[config.mk]
export PLATFORM = ihp-sg13g2
export DESIGN_NAME = branch_seq
export DESIGN_NICKNAME = d
export VERILOG_FILES = /design/src/rtl/branch_pkg.sv /design/src/rtl/branch_step_dec.sv /design/src/rtl/branch_seq.sv
export SDC_FILE = /design/constraint.sdc
export NUM_CORES = 1
export LEC_CHECK = 0
export ABC_AREA = 1
export BUFFER_PORTS_ARGS = -buffer_cell sg13g2_buf_2
export CAP_MARGIN = 20
export CORE_AREA = 24 24 87 90
export DETAILED_ROUTE_END_ITERATION = 10
export DIE_AREA = 0 0 111 114
export HOLD_SLACK_MARGIN = 0.1
export PLACE_DENSITY = 0.52
export SLEW_MARGIN = 0
export SYNTH_ARGS = -nofsm -noshare
export SYNTH_HDL_FRONTEND = slang
export SYNTH_SLANG_ARGS = --single-unit
[constraint.sdc]
create_clock -name clk -period 0.9 [get_ports clk]
set_clock_uncertainty 0.05 [all_clocks]
set_input_delay 0.18 -clock clk [delete_from_list [all_inputs] [get_ports clk]]
set_output_delay 0.18 -clock clk [all_outputs]
set_load 0.02 [all_outputs]
[src/rtl/branch_pkg.sv]
// Shared types and constants for the conditional-branch step sequencer.
// Holds the state encoding, branch opcode, condition codes and step counts.
package branch_pkg;

    typedef enum logic [2:0] {
        ST_IDLE = 3'd0,
        ST_T3   = 3'd3,
        ST_T4   = 3'd4,
        ST_T5   = 3'd5,
        ST_T6   = 3'd6,
        ST_DONE = 3'd7
    } state_t;

    localparam logic [4:0] OPC_BR_DEF = 5'b10010;

    // Condition field ir[20:19], decoded by the CON logic
    localparam logic [1:0] CC_ZERO     = 2'b00;
    localparam logic [1:0] CC_NONZERO  = 2'b01;
    localparam logic [1:0] CC_POSITIVE = 2'b10;
    localparam logic [1:0] CC_NEGATIVE = 2'b11;

    // Cycles from the start pulse to the done pulse, without stalls
    localparam int STEPS_FULL  = 5;
    localparam int STEPS_EARLY = 3;

    typedef struct packed {
        logic gra;
        logic rout;
        logic con_in;
        logic pc_out;
        logic y_in;
        logic c_out;
        logic alu_add;
        logic z_in;
        logic zlow_out;
        logic pc_in;
    } strobes_t;

endpackage

[src/rtl/branch_step_dec.sv]
// Combinational step-to-strobe decoder; a stalled step drives no strobes.
module branch_step_dec
    import branch_pkg::*;
(
    input  state_t   state,
    input  logic     stall,
    input  logic     con,
    output strobes_t strobes
);

    always_comb begin
        strobes = '0;
        if (!stall) begin
            unique case (state)
                ST_T3: begin
                    strobes.gra    = 1'b1;
                    strobes.rout   = 1'b1;
                    strobes.con_in = 1'b1;
                end
                ST_T4: begin
                    strobes.pc_out = 1'b1;
                    strobes.y_in   = 1'b1;
                end
                ST_T5: begin
                    strobes.c_out   = 1'b1;
                    strobes.alu_add = 1'b1;
                    strobes.z_in    = 1'b1;
                end
                ST_T6: begin
                    strobes.zlow_out = 1'b1;
                    strobes.pc_in    = con;
                end
                default: ;
            endcase
        end
    end

endmodule

[src/rtl/branch_seq.sv]
// Branch sequencer: runs T3..T6 after fetch and commits PCin only when CON is set.
// Define BR_EARLY_EXIT_EN to finish a not-taken branch straight from T4.
module branch_seq
    import branch_pkg::*;
#(
    parameter logic [4:0] OPC_BR = OPC_BR_DEF,
    parameter int         STEP_W = 3
) (
    input  logic              clk,
    input  logic              clr,
    input  logic              start,
    input  logic [31:0]       ir,
    input  logic              con,
    input  logic              stall,
    output logic              busy,
    output logic              done,
    output logic              taken,
    output logic              reject,
    output logic              gra,
    output logic              rout,
    output logic              con_in,
    output logic              pc_out,
    output logic              y_in,
    output logic              c_out,
    output logic              alu_add,
    output logic              z_in,
    output logic              zlow_out,
    output logic              pc_in,
    output logic [STEP_W-1:0] step_dbg
);

    state_t   state_reg, state_next;
    logic     taken_reg, taken_next;
    logic     reject_reg, reject_next;
    logic     is_branch;
    strobes_t strobes;
    logic     unused_ir;

    assign is_branch = (ir[31:27] == OPC_BR);
    assign unused_ir = ^ir[26:0];

    always_ff @(posedge clk or negedge clr) begin
        if (!clr) begin
            state_reg  <= ST_IDLE;
            taken_reg  <= 1'b0;
            reject_reg <= 1'b0;
        end else begin
            state_reg  <= state_next;
            taken_reg  <= taken_next;
            reject_reg <= reject_next;
        end
    end

    always_comb begin
        state_next  = state_reg;
        taken_next  = taken_reg;
        reject_next = 1'b0;
        unique case (state_reg)
            ST_IDLE: begin
                // stall is deliberately ignored here so a start is never lost
                if (start) begin
                    if (is_branch) state_next  = ST_T3;
                    else           reject_next = 1'b1;
                end
            end
            ST_T3: if (!stall) state_next = ST_T4;
            ST_T4: begin
                if (!stall) begin
`ifdef BR_EARLY_EXIT_EN
                    if (!con) begin
                        state_next = ST_DONE;
                        taken_next = 1'b0;
                    end else begin
                        state_next = ST_T5;
                    end
`else
                    state_next = ST_T5;
`endif
                end
            end
            ST_T5: if (!stall) state_next = ST_T6;
            ST_T6: begin
                if (!stall) begin
                    state_next = ST_DONE;
                    taken_next = con;
                end
            end
            ST_DONE: state_next = ST_IDLE;
            default: state_next = ST_IDLE;
        endcase
    end

    branch_step_dec u_dec (
        .state   (state_reg),
        .stall   (stall),
        .con     (con),
        .strobes (strobes)
    );

    assign gra      = strobes.gra;
    assign rout     = strobes.rout;
    assign con_in   = strobes.con_in;
    assign pc_out   = strobes.pc_out;
    assign y_in     = strobes.y_in;
    assign c_out    = strobes.c_out;
    assign alu_add  = strobes.alu_add;
    assign z_in     = strobes.z_in;
    assign zlow_out = strobes.zlow_out;
    assign pc_in    = strobes.pc_in;

    assign busy     = (state_reg != ST_IDLE);
    assign done     = (state_reg == ST_DONE);
    assign taken    = taken_reg;
    assign reject   = reject_reg;
    assign step_dbg = STEP_W'(state_reg);

endmodule
==> results of run 1 <==
-- metal layers --
metal | GRT usage | vias up
Metal1 | - | 247
Metal2 | 0.0609 | 175
Metal3 | 0.0364 | 0
Metal4 | 0 | 0
Metal5 | 0 | -
-- final cells by class --
cell class | count | area, sq um | area share
timing repair buffer | 46 | 508 | 0.434
clock inverter | 1 | 5.44 | 0.00465
sequential | 5 | 250 | 0.214
clock buffer | 3 | 27.2 | 0.0233
inverter | 6 | 43.5 | 0.0372
multi-input combinational | 33 | 336 | 0.287
-- power by group --
group | switching [uW] | internal, uW
clock network | 55.4 | 68.6
registers | 55.5 | 445
logic | 450 | 419
-- worst min-delay path, stage by stage --
cell and delay [ns]:
buf_2 0.06, nand2_1 0.04, a21oi_1 0.03
-- cells by family (layout without fill, tap and decap cells) --
group                  after synthesis  after routing  share of synthesized area
AOI/OAI and AO/OA                    4              4                     0.0632
buffers and inverters               11             56                      0.126
DFF                                  5              5                      0.388
and+or+nand+nor                     29             29                      0.422
-- stage by stage --
step / setup WS (ns) / total power, uW / hold slack [ns] / instances
3_5_place_dp: -0.00661 / 1130 / 0.254 / 75
4_1_cts: -0.0859 / 1370 / 0.146 / 92
6_report: -0.0926 / 1490 / 0.147 / 94
5_1_grt: -0.179 / 1620 / 0.141 / 94
3_3_place_gp: -0.0153 / 1120 / 0.252 / 75
2_1_floorplan: -0.0478 / 900 / 0.216 / 49
-- layout by cell type (no fill, tap or decap), drive strengths merged --
master and count:
nor2b 2, nand2 15, buf 49, a21oi 2, dfrbpq 5, a21o 1, nand4 1, inv 7
nor4 2, nand3 5, nor2 4, o21ai 1
-- path summary, 6_finish.rpt --
kind / cells after the start / from / slack (ns) / end
worst min-delay path: 3 / start / 0.15 / reject$_DFF_PN0_
worst min register to register: 1 / taken$_DFFE_PN0P_ / 0.27 / taken$_DFFE_PN0P_
max in group asynchronous: 1 / clr / 0.58 / step_dbg[1]$_DFFE_PN0P_
min in group asynchronous: 1 / clr / 0.20 / step_dbg[2]$_DFFE_PN0P_
worst max register to register: 9 / step_dbg[2]$_DFFE_PN0P_ / -0.04 / step_dbg[1]$_DFFE_PN0P_
worst max-delay path: 5 / step_dbg[0]$_DFFE_PN0P_ / -0.09 / pc_in
-- repair_timing --
item | CTS | global route
hold buffers | 0 | 0
pin swaps | 5 | 6
setup buffers | 13 | 6
setup endpoints to repair | 10 | 18
resized for setup | 5 | 7
==> metrics.txt, run 1 <==
Sink Count=5; total gr overflow=0; min cycle time layout=0.993 ns; die area=~13000 sq um; slowest CP cell=dfrbpq_2; DR iter-0 viols=25; Metal3 wire len=around 930 um; Fin Setup TNS=-0.866 ns; well-tap cell count=0; Placement Cell Area=905 sq um; Synth Instances=49; max layer used=Metal3; HPWL Detailed=between 1.5 and 2 mm; Clock transition at path regs=about 0.04 ns; static leakage=0.171 uW; Metal2 Wirelength=1.21 mm; largest net degree at the start of global routing=7; count of final max-slew check failures=0; Synth warnings=1; Yosys reg bits=5; top post-synthesis cells by area=dfrbpq_1 (39%), nand2_1 (10%), nand2_2 (10%), nand3_1 (7.2%), buf_1 (5.7%); layout cell share with drive strength beyond 1=0.553; post-synth top area cell=dfrbpq_1; type of the worst setup path=register to output pin; synthesized area=between 600 and 700 sq um; root buf cell=buf_2; Setup violations, final=16; post-route ant nets=0; Synth top area share=0.388; Starting Density=0.166; synth unique cells=16; Arr. time, crit path=0.76 ns; antenna violations before repair=0; Worst Path Max Fanout=4; ant diodes=0; Core Util, Final=0.308; PortBufs=26; max FFs per register=3; GPL Wtd Cong=0.547; nets@finish=around 130; critical path's top delay family=buffers and inverters; number of fillers in the final layout=about 280; worst IR drop on VDD=10600 uV; Main synth FF type=dfrbpq_1; Setup crit start kind=register; design area=around 1200 sq um; DIE HEIGHT=about 110 um; routed wl Metal4=0 um; later-pin clock latency in the skew report=roughly 0.14 ns; Final Hold Viols=0; min-delay worst type=input pin to register; drc violations=0; vias in the first global route=463; core area=3800 sq um; WP buf/inv=3; number of CTS-inserted buffers=3; Final period util=1.10; row cnt=16; Max Clk Rate=1010 MHz; Die Width=~110 um; syn nets=86; Ports=54; sequential area share after synthesis=0.388; CTS Buffer Depth=2; Final WS setup=-0.0926 ns; max incr delay on CP=0.20 ns; synth cell count leaders=nand2_1 (9), nand2_2 (6), buf_1 (5), dfrbpq_1 (5), nand3_1 (5); CTS tree=built; GRT Util Overall=0.0235; Mapped Avg Cell Area=about 13 sq um; slew at the pin with the worst max-slew slack=0.153 ns; H-tree depth=1; top-count cell post-synth=nand2_1; crit path capture type=output pin; area grow syn2layout=85.3%; cell area power density=about 1300 nW/um^2; Slew headroom=0.939; worst endpoint required time=0.67 ns; WL per Instance=22.7 um; status=finished, violations left; failing checks=negative setup slack; CP Cell Sequence=inv_2 > nand4_1 > buf_2 > nor2b_2 > buf_8; # Max-Cap Violations=0; Routed WL=around 2.1 mm; RSZ-0062 raised after global routing=true; Via Count=between 400 and 500; max-fanout violation count=0; Via density=4.49; first-pass GRT wire length=a little over 3 mm; detailed-router iteration count before antenna repair=4
No activity file was read; power rests on OpenSTA's default activity.
==> run 2: changes to the inputs <==
Settings changed: PLACE_DENSITY 0.52 to 0.53, SKIP_LAST_GASP set to 1.
==> metrics.txt, run 2 (synthesis gave the netlist of run 1 again) <==
Metal2 global-route usage=0.0594; slowest CP cell=dfrbpq_2; Final period util=1.11; vias in the first global route=just under 500; max incr delay on CP=~0.22 ns; Via Count=between 400 and 500; HPWL Detailed=roughly 1.6 mm; die area=about 13000 sq um; Metal4 GRT Util=0; min-delay worst type=input pin to register; Tot Pwr=1430 uW; layout cell share with drive strength beyond 1=0.614; Final WS setup=-0.0957 ns; Clock transition at path regs=around 0.04 ns; DR iter-0 viols=between 40 and 50; ant diodes=0; crit path capture type=output pin; CP Cell Sequence=nand4_1 > buf_4 > nor2b_2 > buf_8; RR Startpoint=step_dbg[1]$_DFFE_PN0P_; cell area power density=roughly 1300 nW/um^2; reg-to-reg setup timing slack=0.01 ns; Comb power frac=0.559; r2r endpoint=step_dbg[0]$_DFFE_PN0P_; Worst Path Max Fanout=6; most used routing layer=Metal2; Final Non-Filler Cells=between 80 and 90; WL per Instance=23.8 um; Via density=4.60; area grow syn2layout=77.0%; RSZ-0062 raised after global routing=true; Final Hold Viols=0; most common cell after layout, fill and taps aside=buf_2; Clk network pwr share=0.087; well-tap cell count=0; Slew headroom=0.939; Max Clk Rate=1000 MHz; post-route ant nets=0; switching power=547 uW; GPL Wtd Cong=0.558; antenna violations before repair=0; Core Util, Final=0.294; DIE HEIGHT=114 um; slew at the pin with the worst max-slew slack=about 0.15 ns; worst endpoint required time=0.67 ns; first-pass GRT wire length=3.15 mm; worst reg-to-reg path cell count=8; Int Pwr=between 800 and 900 uW; CTS tree=built; GRT Util Overall=0.0240; Starting Density=0.166; max-fanout violation count=0; Final Hold Slack=0.149 ns; GR Layer Usage Metal3=0.0392; # Max-Cap Violations=0; max FFs per register=3; root buf cell=buf_2; later-pin clock latency in the skew report=0.14 ns; Arr. time, crit path=around 0.77 ns; critical path's top delay family=flip-flops; status=finished, violations left; worst IR drop on VDD=6060 uV; Ports=54; row cnt=16; type of the worst setup path=register to output pin; worst hold path endpoint=reject$_DFF_PN0_; H-tree depth=1; min cycle time layout=0.996 ns; largest net degree at the start of global routing=7; count of final max-slew check failures=0; worst hold path depth=3; Setup crit start kind=register; Routed WL=2.09 mm; Inst Count DP=75; failing checks=negative setup slack; nets@finish=126; total gr overflow=0; WP buf/inv=2; Die Width=111 um; detailed-router iteration count before antenna repair=2; static leakage=between 0.15 and 0.2 uW; drc violations=0; Sw Share=0.382; Setup violations, final=12; PortBufs=26; commonest non-fill, non-tap cells in the layout=buf_2 (25), buf_1 (10), nand2_2 (8); share of power burned in registers=0.354; core area=3800 sq um; number of CTS-inserted buffers=3; Hold Crit Start=start; Sink Count=5; CTS Buffer Depth=2
-- run 2: power by group through the flow --
stage               sequential [uW]  clock [uW]  combinational (uW)
global route                    513         146                 880
finish                          506         125                 801
floorplan                       577           0                 323
detailed placement              537           0                 592
CTS                             500         133                 714
global placement                534           0                 585
-- run 2: layout make-up --
type                    count  area, sq um
multi-input cells          33          339
clock buffers               3         27.2
fillers                   276         2690
flip-flops and latches      5          250
repair buffers             40          452
inverters                   6         43.5
clock inverters             1         5.44
-- run 2: worst max path at each step --
stage                       startpoint  slack [ns]     to  cells after the start
6_report       step_dbg[1]$_DFFE_PN0P_        -0.1  pc_in                      4
5_1_grt        step_dbg[1]$_DFFE_PN0P_       -0.16  pc_in                      4
4_1_cts        step_dbg[1]$_DFFE_PN0P_       -0.09  pc_in                      4
3_5_place_dp                     stall       -0.04  pc_in                      5
3_3_place_gp                     stall       -0.01  pc_in                      5
2_1_floorplan  step_dbg[0]$_DFFE_PN0P_       -0.05  c_out                      3
-- run 2: per-layer routing --
layer / vias up / wire, um
Metal1: 233 / -
Metal2: 172 / 1130
Metal3: 0 / 959
Metal4: 0 / 0
Metal5: - / 0
-- run 2: repair_timing --
action                     in CTS  in global routing
pin swaps                       2                  4
gates resized for setup         2                 10
setup endpoints to repair      10                 17
hold buffers                    0                  0
setup buffers                  12                  3
-- run 2: metrics by stage --
step	cell area [sq um]	TNS (ns)	worst slack, ns
after floorplan	666	-0.0957	-0.0478
after global placement	898	-0.0137	-0.0137
after detailed placement	898	-0.0488	-0.0425
after CTS	1050	-0.720	-0.0852
after global routing	1120	-1.58	-0.162
final	1120	-0.686	-0.0957
-- run 2: tightest hold or removal path, cell delays in order --
cell	delay, ns
buf_2	0.06
nand2_1	0.03
a21oi_1	0.03
==> run 3: changes to the inputs <==
Settings changed: ABC_AREA 1 to not set, PLACE_DENSITY 0.53 to 0.52.
==> metrics.txt, run 3 <==
top post-synthesis cells by area=dfrbpq_1 (40%), buf_1 (6.0%), nor2b_1 (6.0%), nor3_1 (6.0%), and3_1 (4.2%); Mapped Avg Cell Area=14.5 sq um; Starting Density=0.160; Routed WL=between 1.5 and 2 mm; Die Width=around 110 um; Hold Crit Start=start; status=finished, violations left; slowest CP cell=dfrbpq_2; Metal3 wire len=roughly 700 um; area grow syn2layout=65.7%; most common cell after layout, fill and taps aside=buf_2; Via density=4.29; total gr overflow=0; CP Cell Sequence=nor2b_2 > and2_2 > and2_2 > and2_2 > buf_8; count of final max-slew check failures=0; Sink Count=5; synth cell count leaders=buf_1 (5), dfrbpq_1 (5), nor2b_1 (4), nor3_1 (4); row cnt=16; static leakage=about 0.18 uW; root buf cell=buf_2; GRT Util Overall=0.0218; type of the worst setup path=register to output pin; Inst Count DP=slightly above 70; max incr delay on CP=0.19 ns; max FFs per register=3; post-synth top area cell=dfrbpq_1; drc violations=0; RSZ-0062 raised after global routing=true; Final WS setup=-0.148 ns; failing checks=negative setup slack; detailed-router iteration count before antenna repair=4; Via Count=339; DR iter-0 viols=14; cell area power density=1190 nW/um^2; design area=1010 sq um; Main synth FF type=dfrbpq_1; antenna violations before repair=0; routed wl Metal4=0 um; most used cell, CP=and2_2; WL per Instance=23.7 um; Final Hold Viols=0; Clock transition at path regs=0.04 ns; RR Startpoint=step_dbg[2]$_DFFE_PN0P_; core area=3800 sq um; synthesized area=608 sq um; DIE HEIGHT=114 um; Yosys reg bits=5; min-delay worst type=input pin to register; worst hold path endpoint=reject$_DFF_PN0_; slew at the pin with the worst max-slew slack=0.127 ns; Setup crit start kind=register; Worst Path Max Fanout=3; min cycle time layout=around 1.0 ns; WP buf/inv=1; layout cell share with drive strength beyond 1=0.570; worst endpoint required time=about 0.67 ns; max layer used=Metal3; number of CTS-inserted buffers=3; crit path capture type=output pin; Max Clk Rate=954 MHz; H-tree depth=1; Final Non-Filler Cells=79; GPL Wtd Cong=around 0.52; nets@finish=117; die area=12700 sq um; Arr. time, crit path=0.82 ns; critical path's top delay family=simple AND/OR/NAND/NOR gates; synth unique cells=20; Tot Pwr=1200 uW; post-route ant nets=0; CTS tree=built; # Max-Cap Violations=0; PortBufs=26; Setup violations, final=13; Synth Instances=42; vias in the first global route=392; Final period util=1.16; Synth warnings=1; worst reg-to-reg path cell count=5; sequential area share after synthesis=0.403; worst IR drop on VDD=7510 uV; reg-to-reg setup timing slack=0 ns; Placement Cell Area=885 sq um; syn nets=79; r2r endpoint=taken$_DFFE_PN0P_; commonest non-fill, non-tap cells in the layout=buf_2 (29), buf_1 (9), and2_2 (4), nor2b_1 (4), buf_8 (4); max-fanout violation count=0; Slew headroom=0.949; Ports=54; CTS Buffer Depth=2; Final Hold Slack=0.163 ns; ant diodes=0; Metal2 Wirelength=1.18 mm; well-tap cell count=0; worst hold path depth=2; largest net degree at the start of global routing=8; first-pass GRT wire length=2.76 mm; Synth top area share=0.403; later-pin clock latency in the skew report=0.14 ns
## run 3: cell types whose count changed after synthesis, sizes merged, moves of 2 or more
cell and change:
and3 +2, nor3 +4, nor4 -2, nand3 -5, inv -4, nand2 -12
and2 +4, nor2b +3
## run 3: worst max-delay path by stage
stage                       startpoint    end  slack (ns)  cells after the start
3_5_place_dp                     stall  pc_in       -0.02                      6
4_1_cts        step_dbg[2]$_DFFE_PN0P_  pc_in       -0.16                      5
6_report       step_dbg[2]$_DFFE_PN0P_  pc_in       -0.15                      5
3_3_place_gp                     stall  pc_in       -0.01                      6
5_1_grt        step_dbg[2]$_DFFE_PN0P_  pc_in       -0.22                      5
2_1_floorplan  step_dbg[2]$_DFFE_PN0P_  pc_in       -0.07                      4
## run 3: area by class of cell
cell class	instances	area, sq um
Clock inverter	1	5.44
Sequential cell	5	250
Multi-Input combinational cell	29	318
Clock buffer	3	27.2
Fill cell	277	2800
Inverter	2	10.9
Timing Repair Buffer	39	396
## run 3: what timing repair did
action,CTS,global route
setup endpoints to repair,13,15
gates resized for setup,7,0
hold buffers,0,0
setup buffers,3,0
pin swaps,3,2
## run 3: cells by family after synthesis
group	after synthesis	synth area share
buffers and inverters	8	0.116
multiplexers	1	0.0299
flip-flops	5	0.403
AND/OR/NAND/NOR	24	0.382
AO/OA/AOI/OAI	4	0.0686
## run 3: worst reg2reg max path, stage delays in order, from the launching register on
cell	delay, ns
dfrbpq_2	0.19
nor2b_2	0.10
and2_2	0.11
and2_2	0.10
buf_2	0.09
mux2_1	0.15
## run 3: metrics by stage
stage / util / TNS (ns) / setup slack [ns]
floorplan: - / -0.237 / -0.0687
finish: 0.265 / -0.953 / -0.148
global placement: 0.233 / -0.0124 / -0.0124
detailed placement: 0.233 / -0.0304 / -0.0219
CTS: 0.265 / -1.17 / -0.164
global route: 0.265 / -1.97 / -0.217
## run 3: report_power, final
| part | total (uW) | switching, uW | internal [uW] |
|---|---|---|---|
| registers | 482 | 42.4 | 439 |
| clock network | 122 | 53.3 | 68.6 |
| logic | 595 | 303 | 292 |
## run 3: routing by layer
metal / vias up / track usage
Metal1: 215 / -
Metal2: 124 / 0.0613
Metal3: 0 / 0.0301
Metal4: 0 / 0
Metal5: - / 0
